## src/rtl/alu_pkg.sv

```systemverilog
`default_nettype none
// +----------------------------------------------------------------------+
// | alu_pkg : shared ALU opcode, command and issuer FSM state types       |
// | Revision: 1.0                                                         |
// +----------------------------------------------------------------------+
package alu_pkg;

  typedef enum logic [3:0] {
    ADD   = 4'd0,  SUB   = 4'd1,  MUL   = 4'd2,  DIV   = 4'd3,
    AND   = 4'd4,  OR    = 4'd5,  NAND  = 4'd6,  NOR   = 4'd7,
    INC_A = 4'd8,  DEC_A = 4'd9,  XOR   = 4'd10, SHR   = 4'd11,
    SHL   = 4'd12, ADDC  = 4'd13, SUBB  = 4'd14, INC_B = 4'd15
  } alu_op_e;

  localparam logic [3:0] OP_DIV = 4'b0011;

  // Opcode kept as raw bits so FIFO storage needs no enum casts.
  typedef struct packed {
    logic [3:0] opcode;
    logic [7:0] a;
    logic [7:0] b;
  } alu_cmd_t;

  typedef enum logic [1:0] {
    IDLE = 2'd0,
    WAIT = 2'd1,
    RESP = 2'd2
  } issuer_state_e;

endpackage
`default_nettype wire

```

## src/rtl/alu_cmd_fifo.sv

```systemverilog
`default_nettype none
// +----------------------------------------------------------------------+
// | alu_cmd_fifo : synchronous FIFO of alu_cmd_t entries with occupancy   |
// | Revision: 1.0                                                         |
// +----------------------------------------------------------------------+
module alu_cmd_fifo
  import alu_pkg::*;
#(
  parameter int DEPTH = 4
) (
  input  logic                     clk,
  input  logic                     rst_n,
  input  logic                     push,
  input  alu_cmd_t                 din,
  input  logic                     pop,
  output alu_cmd_t                 dout,
  output logic                     full,
  output logic                     empty,
  output logic [$clog2(DEPTH):0]   count
);

  localparam int c_aw = $clog2(DEPTH);

  alu_cmd_t           r_mem [DEPTH];
  logic [c_aw-1:0]    r_wr_ptr;
  logic [c_aw-1:0]    r_rd_ptr;
  logic [c_aw:0]      r_count;
  logic               w_do_push;
  logic               w_do_pop;

  assign full      = (r_count == (c_aw+1)'(DEPTH));
  assign empty     = (r_count == '0);
  assign count     = r_count;
  assign dout      = r_mem[r_rd_ptr];
  assign w_do_push = push & ~full;
  assign w_do_pop  = pop & ~empty;

  // Pointers are log2(DEPTH) wide, so increment wraps modulo DEPTH.
  always_ff @(posedge clk or negedge rst_n) begin
    if (!rst_n) begin
      r_wr_ptr <= '0;
      r_rd_ptr <= '0;
      r_count  <= '0;
    end else begin
      if (w_do_push) r_wr_ptr <= r_wr_ptr + 1'b1;
      if (w_do_pop)  r_rd_ptr <= r_rd_ptr + 1'b1;
      case ({w_do_push, w_do_pop})
        2'b10:   r_count <= r_count + 1'b1;
        2'b01:   r_count <= r_count - 1'b1;
        default: r_count <= r_count;
      endcase
    end
  end

  always_ff @(posedge clk) begin
    if (w_do_push) r_mem[r_wr_ptr] <= din;
  end

endmodule
`default_nettype wire

```

## src/rtl/alu_cmd_issuer.sv

```systemverilog
`default_nettype none
// +----------------------------------------------------------------------+
// | alu_cmd_issuer : queues ALU commands, issues one at a time, returns   |
// | results in order. Option: ALU_CMD_ISSUER_DIV0_CHECK_EN short-circuits |
// | divide-by-zero. Revision: 1.0                                         |
// +----------------------------------------------------------------------+
module alu_cmd_issuer #(
  parameter int DEPTH   = 4,
  parameter int ALU_LAT = 1
) (
  input  logic       clk,
  input  logic       rst_n,
  input  logic       cmd_valid,
  output logic       cmd_ready,
  input  logic [3:0] cmd_opcode,
  input  logic [7:0] cmd_a,
  input  logic [7:0] cmd_b,
  output logic [7:0] alu_a,
  output logic [7:0] alu_b,
  output logic [3:0] alu_opcode,
  input  logic [7:0] alu_out,
  output logic       rsp_valid,
  input  logic       rsp_ready,
  output logic [7:0] rsp_data,
  output logic [3:0] rsp_opcode,
  output logic       rsp_err,
  output logic       busy
);
  import alu_pkg::*;

  localparam int c_aw    = $clog2(DEPTH);
  localparam int c_cnt_w = (ALU_LAT > 1) ? $clog2(ALU_LAT + 1) : 1;

  alu_cmd_t            w_wr_cmd;
  alu_cmd_t            w_head;
  logic                w_full;
  logic                w_empty;
  logic [c_aw:0]       w_count;
  logic                w_push;
  logic                w_pop;
  logic                w_issue;
  logic                w_capture;
  logic                w_shortcut;
  logic                w_div0;
  issuer_state_e       r_state;
  issuer_state_e       w_next_state;
  logic [c_cnt_w-1:0]  r_cnt;

  assign w_wr_cmd  = '{opcode: cmd_opcode, a: cmd_a, b: cmd_b};
  assign cmd_ready = (w_count < (c_aw+1)'(DEPTH));
  assign w_push    = cmd_valid & cmd_ready;
  assign rsp_valid = (r_state == RESP);
  assign busy      = ~w_empty | (r_state != IDLE);

  alu_cmd_fifo #(.DEPTH(DEPTH)) u_fifo (
    .clk   (clk),
    .rst_n (rst_n),
    .push  (w_push),
    .din   (w_wr_cmd),
    .pop   (w_pop),
    .dout  (w_head),
    .full  (w_full),
    .empty (w_empty),
    .count (w_count)
  );

`ifdef ALU_CMD_ISSUER_DIV0_CHECK_EN
  assign w_div0 = (w_head.opcode == OP_DIV) && (w_head.b == 8'h00);
`else
  assign w_div0 = 1'b0;
`endif

  always_ff @(posedge clk or negedge rst_n) begin
    if (!rst_n) r_state <= IDLE;
    else        r_state <= w_next_state;
  end

  always_comb begin
    w_next_state = r_state;
    w_pop        = 1'b0;
    w_issue      = 1'b0;
    w_capture    = 1'b0;
    w_shortcut   = 1'b0;
    case (r_state)
      IDLE: begin
        if (!w_empty) begin
          w_pop = 1'b1;
          if (w_div0) begin
            w_shortcut   = 1'b1;
            w_next_state = RESP;
          end else begin
            w_issue      = 1'b1;
            w_next_state = WAIT;
          end
        end
      end
      WAIT: begin
        if (r_cnt == c_cnt_w'(1)) begin
          w_capture    = 1'b1;
          w_next_state = RESP;
        end
      end
      RESP: begin
        if (rsp_ready) w_next_state = IDLE;
      end
      default: w_next_state = IDLE;
    endcase
  end

  // ALU operands hold their last issued value between commands.
  always_ff @(posedge clk or negedge rst_n) begin
    if (!rst_n) begin
      alu_a      <= '0;
      alu_b      <= '0;
      alu_opcode <= '0;
      r_cnt      <= '0;
      rsp_data   <= '0;
      rsp_opcode <= '0;
    end else begin
      if (w_issue) begin
        alu_a      <= w_head.a;
        alu_b      <= w_head.b;
        alu_opcode <= w_head.opcode;
        r_cnt      <= c_cnt_w'(ALU_LAT);
      end else if (r_state == WAIT) begin
        r_cnt      <= r_cnt - 1'b1;
      end
      if (w_capture) begin
        rsp_data   <= alu_out;
        rsp_opcode <= alu_opcode;
      end else if (w_shortcut) begin
        rsp_data   <= 8'hFF;
        rsp_opcode <= OP_DIV;
      end
    end
  end

`ifdef ALU_CMD_ISSUER_DIV0_CHECK_EN
  logic r_err;
  always_ff @(posedge clk or negedge rst_n) begin
    if (!rst_n)          r_err <= 1'b0;
    else if (w_capture)  r_err <= 1'b0;
    else if (w_shortcut) r_err <= 1'b1;
  end
  assign rsp_err = r_err;
`else
  assign rsp_err = 1'b0;
`endif

endmodule
`default_nettype wire
```

## config.mk

```make
export PLATFORM = asap7
export DESIGN_NAME = alu_cmd_issuer
export DESIGN_NICKNAME = d
export VERILOG_FILES = /design/src/rtl/alu_pkg.sv /design/src/rtl/alu_cmd_fifo.sv /design/src/rtl/alu_cmd_issuer.sv
export SDC_FILE = /design/constraint.sdc
export NUM_CORES = 1
export LEC_CHECK = 0
export ABC_AREA = 1
export BUFFER_PORTS_ARGS = -buffer_cell BUFx2_ASAP7_75t_R
export CAP_MARGIN = 20
export CORE_AREA = 0.5 0.5 15 13.8
export CORNER = BC
export CTS_CLUSTER_DIAMETER = 10
export DETAILED_ROUTE_END_ITERATION = 10
export DIE_AREA = 0 0 15.5 14.3
export PLACE_DENSITY = 0.73
export SLEW_MARGIN = 20
export SYNTH_ARGS = -nofsm -noshare
export SYNTH_HDL_FRONTEND = slang
export SYNTH_SLANG_ARGS = --single-unit
```

## constraint.sdc

```tcl
# times in ps, capacitances in fF
create_clock -name clk -period 190 [get_ports clk]
set_clock_uncertainty 15 [all_clocks]
set_input_delay 38 -clock clk [delete_from_list [all_inputs] [get_ports clk]]
set_output_delay 38 -clock clk [all_outputs]
set_load 1 [all_outputs]
```

==> results of run 1 <==
[cells by family (layout without fill, tap and decap cells)]
kind of cell | Yosys count | count (layout)
compound gates | 205 | 205
xor+xnor | 5 | 5
buf+inv | 83 | 269
flops | 122 | 122
other cells | 2 | 43
simple gates | 161 | 161
[metrics by stage]
step | worst slack [ps] | cell area [µm²] | hold slack [ps]
2_1_floorplan | 8.72 | 83.1 | 6.10
6_report | -29.5 | 104 | 1.93
5_1_grt | -38.0 | 104 | 0.0857
4_1_cts | -30.7 | 102 | 0.269
3_5_place_dp | 8.80 | 90.7 | 28.7
3_3_place_gp | 10.7 | 90.7 | 28.9
[how the worst max path moves through the flow]
stage	startpoint	to	slack, ps	cells after the start
2_1_floorplan	u_fifo.count[2]	u_fifo.r_mem[1][13]	9	6
3_3_place_gp	u_fifo.count[2]	u_fifo.count[1]	11	6
3_5_place_dp	u_fifo.count[2]	u_fifo.count[1]	9	6
4_1_cts	u_fifo.count[0]	busy	-31	4
5_1_grt	u_fifo.count[0]	busy	-38	4
6_report	u_fifo.count[0]	busy	-30	4
[sequential cells by signal, summed over array words and instances (netlist names)]
signal,count
u_fifo.r_mem,80
rsp_opcode,4
r_cnt,1
alu_b,8
alu_opcode,4
r_state,2
u_fifo.r_rd_ptr,2
rsp_data,8
alu_a,8
u_fifo.count,3
u_fifo.r_wr_ptr,2
[critical path, stage by stage, from the launching register on]
cell,delay [ps]
DFFASRHQNx1,50
NAND2x1,17
NOR2x1,14
NAND2x1,11
BUFx3,14
[area by class of cell]
| type | instances | area, µm² | share of cell area, % |
|---|---|---|---|
| clock buffer | 24 | 4.84 | 4.67 |
| clock inverter | 8 | 0.627 | 0.605 |
| inverter | 46 | 2.08 | 2.01 |
| multi-input combinational | 371 | 36.5 | 35.2 |
| sequential | 122 | 39.2 | 37.8 |
| tap | 98 | 2.86 | 2.76 |
| tie | 43 | 1.88 | 1.81 |
| timing repair buffer | 191 | 15.7 | 15.1 |
[power by group]
part	internal, µW	switching [µW]	total, µW
clock network	736	416	1150
logic	1540	1510	3050
registers	1790	285	2080
total	4070	2210	6280
[placed cells by master, fill, tap and decap left out, types with 2 or more instances in the layout]
master	synthesis	final
AND2x2	11	11
AND3x1	9	9
AO21x1	66	66
AOI21x1	35	35
BUFx10	0	16
BUFx12	0	6
BUFx2	15	129
BUFx3	7	49
BUFx4f	3	3
BUFx6f	12	10
DFFASRHQNx1	42	42
DFFHQNx1	80	80
INVx1	46	42
INVx2	0	3
INVx3	0	7
NAND2x1	109	108
NAND2x2	5	6
NAND3x1	2	2
NOR2x1	22	20
NOR2x2	1	3
OA21x2	88	88
OAI21x1	15	15
TIEHIx1	1	42
XOR2x2	5	5
[per-layer routing]
metal | track usage, % | vias to the layer above | wire [µm] | part of all wire [%]
M2 | 20.7 | 3089 | 637 | 41
M6 | 0 | 0 | 0 | 0
M4 | 2.88 | 48 | 122 | 7.8
M3 | 17.3 | 255 | 761 | 49
M7 | 0 | - | 0 | 0
M1 | - | 2264 | - | -
M5 | 2.45 | 0 | 33 | 2.1
[repair_timing]
item / in CTS / in global routing
resized for setup: 12 / 14
setup buffers: 9 / 11
hold buffers: 63 / 5
endpoints found under the setup margin: 4 / 56
cloned: 0 / 0
pin swaps: 1 / 1
hold endpoints to repair: 106 / 10
==> metrics.txt, run 1 <==
P_leak just under 0.06 µW; WP data required about 140 ps; Worst Hold Depth 5; final slew viol count 0; Synth async-reset ratio 34.4%; top area cells in the synthesized netlist DFFHQNx1 (29%), DFFASRHQNx1 (20%), NAND2x1 (12%); synthesized instance count around 580; Total Routing Usage GR approximately 8.9%; post-layout min period roughly 220 ps; grt ovf 0; number of global-route vias before repair roughly 5400; sequential share of the synthesized area 48.2%; adder-cell share of the synthesized area 0%; Unique masters post-synth 24; largest family of logic cells by synthesized area compound AO/OA/AOI/OAI gates; clock transition at the registers of the reported paths between 10 and 15 ps; ys flop type DFFHQNx1; Setup crit end kind primary output; Peak VDD IR 0.0204 V; xor/xnor cell area share of the yosys netlist less than 1%; Worst slew margin roughly 76%; post-synth top area share about 29%; IO Count a little under 70; Synth Warn # 1; DR iter-0 viols 106; vias approximately 5700; Worst Reg-to-Reg Cells 7; CTS tree done; Core Region 191 µm²; PD cells approximately 61000 nW/µm²; synth cell count leaders NAND2x1 (109), OA21x2 (88), DFFHQNx1 (80), AO21x1 (66), INVx1 (46); RSZ-0062 raised after global routing true; leading area contributor after synthesis DFFHQNx1; die height 14.3 µm; clock root cell BUFx4; Die ar. around 220 µm²; violated checks negative setup slack; DRC violations left 0; Peak Freq ~4600 MHz; Area growth syn-to-layout 27.5%; setup violators final 3; CTS Buffer Depth 2; Critical Path Fanout Max 3; simple-gate area share of the yosys netlist 18.0%; Slew @ Worst Pin 77.0 ps; largest net degree at the start of global routing 42; routed wire length between 1.5 and 2 mm; final core occ between 50% and 60%; top-count cell post-synth NAND2x1; source of the worst hold timing path rsp_ready; Initial Util between 40% and 50%; share of layout cells above drive strength 1 between 40% and 50%; Filler Cell Count 957; FP Rows between 40 and 50; H-tree depth 4; worst path arrival time ~170 ps; worst hold endpoint r_state[1]; Port-buffer cells 66; R2R Setup Slk ~2.2 ps; run status finished with violations; dpl hpwl ~1.0 mm; Hold Crit Class input port to flip-flop; Final Hold Vio Count 0; Clock Sinks about 120; wire length per cell 1.72 µm; Cell Count, Final, Fillers Out ~900; Die Wd between 15 and 20 µm; Tot Pwr roughly 6300 µW; syn avg cell area approximately 0.14 µm²; placer congestion estimate approximately 0.55; FF+latch count, synth about 120; Post-DRT Antenna Nets 0; RR Endpoint u_fifo.r_mem[1][4]; ant diodes 0; CTS Buf Count 17; worst-skew pair later-pin latency around 63 ps; Post-Synthesis Cell Area 81.4 µm²; setup_tns -47.4 ps; DR vias/cell ~6.3; compound-gate portion of the synthesized area between 20% and 30%; Final #Nets 824; CP Class flip-flop to primary output; final worst slack -29.5 ps; first-pass GRT wire length ~2.5 mm; startpoint types flip-flop; RR Startpoint u_fifo.count[2]; maxcap violations 0; period utilisation layout 116%; TritonRoute pass-1 iters 2; placed cell count between 700 and 800
Power figures use the tool's default switching activity.
==> inputs of run 2 (changes only) <==
--- a/config.mk
+++ b/config.mk
@@ -8,12 +8,12 @@
 export ABC_AREA = 1
 export BUFFER_PORTS_ARGS = -buffer_cell BUFx2_ASAP7_75t_R
 export CAP_MARGIN = 20
-export CORE_AREA = 0.5 0.5 15 13.8
+export CORE_AREA = 0.5 0.5 13 12
 export CORNER = BC
 export CTS_CLUSTER_DIAMETER = 10
 export DETAILED_ROUTE_END_ITERATION = 10
-export DIE_AREA = 0 0 15.5 14.3
-export PLACE_DENSITY = 0.73
+export DIE_AREA = 0 0 13.5 12.5
+export PLACE_DENSITY = 0.91
 export SLEW_MARGIN = 20
 export SYNTH_ARGS = -nofsm -noshare
 export SYNTH_HDL_FRONTEND = slang
==> metrics.txt, run 2 (synthesized netlist as in run 1, its figures left out) <==
run status finished with violations; violated checks negative setup slack; Worst Hold Depth 4 (-1); GRT busiest layer M3; Slew @ Worst Pin 56.2 ps (-20.9 ps); H-tree depth 4 (unchanged); Comb pwr share 51.4% (+2.8 points); CTS Buffer Depth 2 (unchanged); startpoint types flip-flop; R2R Setup Slk -18 ps (-20 ps); CP max stage delay 48 ps (-2 ps); hold slack 3.00 ps (+1.06 ps); final worst slack -26.5 ps (+2.99 ps); placer congestion estimate 0.566 (+3.6%); PD cells 62600 nW/µm² (+3.4%); Area growth syn-to-layout 31.9%; Hold Crit Class input port to flip-flop; Core Region 141 µm² (-26%); Peak VDD IR 0.0208 V (+1.8%); WP data required 137 ps (about the same); dpl hpwl 965 µm (-6.8%); switching fraction of total power 37.1% (+1.9 points); Tot Pwr 6710 µW (+7.0%); Critical Path Fanout Max 3 (unchanged); Die ar. 169 µm² (-24%); Die Wd 13.5 µm (-13%); largest net degree at the start of global routing 42 (unchanged); number of flip-flops in the largest register 80 (unchanged); source of the worst hold timing path cmd_a[5]; Worst slew margin 82.4% (+6.5 points); clock root cell BUFx4; Setup crit end kind primary output; CTS tree done; Clock Sinks 122 (unchanged); setup violators final 91 (+88); placed cell area 90.0 µm² (-0.84%); Final #Nets 828 (+0.49%); Initial Util 57.8% (+15 points); number of global-route vias before repair 5566 (+3.5%); DR vias/cell 7.10 (+13%); Total Routing Usage GR 12.8% (+3.9 points); first-pass GRT wire length 2.69 mm (+5.7%); ant diodes 0 (unchanged); Final Hold Vio Count 0 (unchanged); GR Layer Usage M2 27.5% (+6.8 points); Clk pwr share 16.7% (-1.7 points); final core occ 76.2% (+22 points); most used cell, CP NAND2x1; worst-skew pair later-pin latency 63 ps (about the same); maxcap violations 0 (unchanged); Worst Reg-to-Reg Cells 8 (+1); routed wire length 2.07 mm (+33%); Setup WS pre-CTS 9.85 ps (+1.05 ps); RR Startpoint u_fifo.count[2]; worst hold endpoint u_fifo.r_mem[3][13]; DRC violations left 0 (unchanged); final slew viol count 0 (unchanged); M4 GRT Util 3.33% (+0.45 points); Filler Cell Count 485 (-49%); Flop pwr share 31.9% (-1.2 points); Final Cell Area 107 µm² (+3.4%); IO Count 68 (unchanged); wire length per cell 2.32 µm (+35%); vias 6340 (+12%); die height 12.5 µm (-13%); GR Util M3 28.1% (+11 points); Port-buffer cells 66 (unchanged); worst path arrival time 164 ps (-3 ps); RR Endpoint alu_a[5]; CP Class flip-flop to primary output; DR iter-0 viols 72 (-32%); most common cell after layout, fill and taps aside BUFx2; FP Rows 42 (-14%); slowest stage cell, crit path DFFASRHQNx1; share of layout cells above drive strength 1 47.1% (+4.7 points); Peak Freq 4620 MHz (+1.4%); P_leak 0.0650 µW (+9.7%); most frequent cells in the layout BUFx2 (125), OA21x2 (88), NAND2x1 (81); crit-path leading delay family flip-flops; TritonRoute pass-1 iters 5 (+3); post-layout min period 217 ps (-2.99 ps); RSZ-0062 raised after global routing true; P_int 4220 µW (+3.8%); Reg with most FFs u_fifo.r_mem; Post-DRT Antenna Nets 0 (unchanged); crit path cell chain NAND2x1, NOR2x1, NAND2x1, BUFx3; CP bufs+invs 1 (unchanged); Sw Pwr 2490 µW (+13%); clock transition at the registers of the reported paths 11 ps (about the same); grt ovf 0 (unchanged); period utilisation layout 114% (-1.6 points); CTS Buf Count 17 (unchanged)
## run 2: cell count changes in the layout (fill, tap and decap cells not counted), moves of 7 or more
cell     change
BUFx3       -14
NOR2x1       -7
BUFx6f      +16
NAND2x2     +27
NAND2x1     -27
NOR2x2       +7
## run 2: layout make-up
type	count	area, µm²	area share (%)
flip-flops and latches	122	39.2	36.6
multi-input cells	371	38.5	35.9
repair buffers	195	17.8	16.6
clock buffers	23	4.59	4.28
well taps	84	2.45	2.28
inverters	46	2.11	1.97
tie cells	43	1.88	1.75
clock inverters	9	0.700	0.652
## run 2: repair_timing
| item | CTS | global route |
|---|---|---|
| pin swaps | 1 | 10 |
| setup buffers | 9 | 11 |
| endpoints found under the setup margin | 5 | 99 |
| cloned | 0 | 14 |
| hold buffers | 63 | 0 |
| endpoints found under the hold margin | 118 | 0 |
| resized for setup | 17 | 89 |
## run 2: per-layer routing
layer / wire [µm] / vias up
M1: - / 2272
M2: 645 / 3425
M3: 1100 / 578
M4: 277 / 65
M5: 50 / 0
M6: 0 / 0
M7: 0 / -
## run 2: worst reg2reg max path, delay by kind of cell, from the launching register on
family | cells | stage delay (ps)
AND/OR/NAND/NOR | 1 | 11
buffers and inverters | 5 | 86
flip-flops | 1 | 48
AO/OA/AOI/OAI | 2 | 32
## run 2: through the flow
stage,TNS (ps),std cells
3_3_place_gp,0,764
6_report,-597,893
2_1_floorplan,0,619
4_1_cts,-61.5,868
5_1_grt,-877,893
3_5_place_dp,0,764
## run 2: worst max-delay path by stage
stage	startpoint	to	slack [ps]	cells past startpoint
after CTS	u_fifo.count[0]	busy	-24	4
after global placement	u_fifo.count[2]	u_fifo.r_mem[0][6]	12	5
after floorplan	u_fifo.count[2]	u_fifo.r_mem[1][13]	9	6
final	u_fifo.count[0]	busy	-27	4
after global routing	u_fifo.count[0]	busy	-33	4
after detailed placement	u_fifo.count[2]	u_fifo.count[0]	10	6
## run 2: power by group through the flow
stage / Clock (µW) / Sequential (µW) / Combinational [µW]
global route: 1150 / 2160 / 3550
finish: 1120 / 2140 / 3450
floorplan: 0 / 2090 / 2390
detailed placement: 0 / 2110 / 2780
global placement: 0 / 2100 / 2730
CTS: 1110 / 2080 / 2930
==> inputs of run 3 (changes only) <==
--- a/config.mk
+++ b/config.mk
@@ -6,13 +6,13 @@
 export NUM_CORES = 1
 export LEC_CHECK = 0
 export ABC_AREA = 1
-export BUFFER_PORTS_ARGS = -buffer_cell BUFx2_ASAP7_75t_R
 export CAP_MARGIN = 20
-export CORE_AREA = 0.5 0.5 13 12
+export CORE_AREA = 1.5 1.5 13.6 12.6
 export CORNER = BC
 export CTS_CLUSTER_DIAMETER = 10
 export DETAILED_ROUTE_END_ITERATION = 10
-export DIE_AREA = 0 0 13.5 12.5
+export DIE_AREA = 0 0 15.1 14.1
+export DONT_BUFFER_PORTS = 1
 export PLACE_DENSITY = 0.91
 export SLEW_MARGIN = 20
 export SYNTH_ARGS = -nofsm -noshare
==> metrics.txt, run 3 (synthesized netlist as in run 1, its figures left out) <==
startpoint types flip-flop; M2 Wirelength 599 µm (-7.1%); first-pass GRT wire length 2.82 mm (+4.9%); violated checks negative setup slack; Setup crit end kind primary output; most frequent cells in the layout BUFx2 (124), NAND2x1 (106), OA21x2 (88); P_leak 0.0621 µW (-4.6%); Worst Reg-to-Reg Cells 7 (-1); DR WL M3 1.02 mm (-7.2%); number of global-route vias before repair 5656 (+1.6%); Critical Path Fanout Max 3 (unchanged); PD cells 62100 nW/µm² (-0.80%); Final Hold Vio Count 0 (unchanged); RSZ-0062 raised after global routing true; Setup WS pre-CTS 4.87 ps (-4.98 ps); share of layout cells above drive strength 1 41.8% (-5.3 points); Port-buffer cells 0 (-100%); dpl hpwl 1.02 mm (+5.3%); crit path cell chain NAND2x2, NOR2x2, NAND2x1; Peak VDD IR 0.0177 V (-15%); FP Rows 40 (-4.8%); Clock Sinks 122 (unchanged); setup_tns -264 ps (+333 ps); final slew viol count 0 (unchanged); post-layout min period 209 ps (-7.87 ps); most common cell after layout, fill and taps aside BUFx2; CTS Buf Count 17 (unchanged); vias 6151 (-3.0%); routed wire length 1.93 mm (-6.7%); worst hold endpoint u_fifo.r_mem[3][17]; RR Endpoint alu_opcode[0]; IO Count 68 (unchanged); setup violators final 33 (-64%); Total Routing Usage GR 10.4% (-2.4 points); clock transition at the registers of the reported paths 11 ps (about the same); CP Class flip-flop to primary output; DR iter-0 viols 59 (-18%); DRC violations left 0 (unchanged); run status finished with violations; CTS tree done; Hold Crit Class input port to flip-flop; CP max stage delay 53 ps (+5 ps); RR Startpoint r_state[0]; source of the worst hold timing path cmd_opcode[1]; maxcap violations 0 (unchanged); die height 14.1 µm (+13%); Die ar. 213 µm² (+26%); worst-skew pair later-pin latency 61 ps (about the same); Worst Hold Depth 4 (unchanged); H-tree depth 4 (unchanged); Peak Freq 4790 MHz (+3.8%); Reg with most FFs u_fifo.r_mem; WP data required 137 ps (about the same); Worst slew margin 54.5% (-28 points); clock root cell BUFx4; Initial Util 62.6% (+4.8 points); final worst slack -18.7 ps (+7.87 ps); routed wl M4 251 µm (-9.4%); number of flip-flops in the largest register 80 (unchanged); grt ovf 0 (unchanged); Post-DRT Antenna Nets 0 (unchanged); top layer in use M5; DR vias/cell 7.03 (-0.99%); Die Wd 15.1 µm (+12%); Filler Cell Count 472 (-2.7%); ant diodes 0 (unchanged); Tot Pwr 6440 µW (-4.0%); CTS Buffer Depth 2 (unchanged); wire length per cell 2.21 µm (-4.7%); Final #Nets 814 (-1.7%); worst path arrival time 156 ps (-8 ps); largest net degree at the start of global routing 43 (+2.4%); placer congestion estimate 0.585 (+3.3%); R2R Setup Slk -14 ps (+4 ps); Core Region 130 µm² (-7.7%); Slew @ Worst Pin 146 ps (+89.5 ps); TritonRoute pass-1 iters 4 (-1); slowest stage cell, crit path DFFASRHQNx1; Area growth syn-to-layout 27.6%; period utilisation layout 110% (-4.1 points)
[run 3: cell count changes in the layout (fill, tap and decap cells not counted), sizes merged]
cell	before	now
INV	55	49
BUF	218	210
[run 3: how the worst max path moves through the flow]
stage | slack [ps] | start | to | depth (start not counted)
floorplan | 9 | u_fifo.count[2] | u_fifo.r_mem[1][13] | 6
global placement | 7 | u_fifo.count[2] | alu_b[4] | 6
detailed placement | 5 | u_fifo.count[2] | alu_a[0] | 6
CTS | -25 | u_fifo.count[2] | busy | 5
global route | -25 | u_fifo.count[1] | busy | 3
finish | -19 | u_fifo.count[1] | busy | 3
[run 3: through the flow]
step	cells	instance area, µm²	hold slack (ps)	utilization [%]
after detailed placement	692	84.9	7.24	65.3
after CTS	844	99.5	0.126	76.5
final	875	104	3.46	79.8
after global routing	875	104	0.514	79.8
after global placement	692	84.9	7.48	65.3
after floorplan	619	83.1	6.10	-
[run 3: power by group]
group | internal (µW) | total [µW] | switching, µW | leakage, µW
logic | 1580 | 3180 | 1600 | 0.0407
clock network | 760 | 1160 | 399 | 0.00504
registers | 1790 | 2110 | 317 | 0.0163
total | 4130 | 6440 | 2310 | 0.0621
[run 3: layer usage]
| metal | GRT usage (%) | vias to the layer above |
|---|---|---|
| M6 | 0 | 0 |
| M7 | 0 | - |
| M4 | 3.29 | 67 |
| M3 | 22.2 | 521 |
| M1 | - | 2244 |
| M2 | 21.4 | 3319 |
| M5 | 3.55 | 0 |
[run 3: final cells by class]
class / instances / area [µm²] / share of cell area [%]
repair buffers: 181 / 16.2 / 15.6
inverters: 46 / 2.06 / 1.98
clock inverters: 3 / 0.233 / 0.225
flip-flops and latches: 122 / 39.2 / 37.8
clock buffers: 29 / 5.28 / 5.08
multi-input cells: 371 / 36.6 / 35.3
well taps: 80 / 2.33 / 2.25
tie cells: 43 / 1.88 / 1.81
[run 3: what timing repair did]
item	4_1_cts	5_1_grt
cloned	0	3
gates resized for setup	5	33
pin swaps	1	7
endpoints found under the setup margin	3	40
endpoints found under the hold margin	135	10
hold buffers	114	11
setup buffers	6	24
[run 3: critical path, delay by kind of cell, from the launching register on]
family / cells / cell delay, ps
DFF: 1 / 53
and+or+nand+nor: 3 / 41
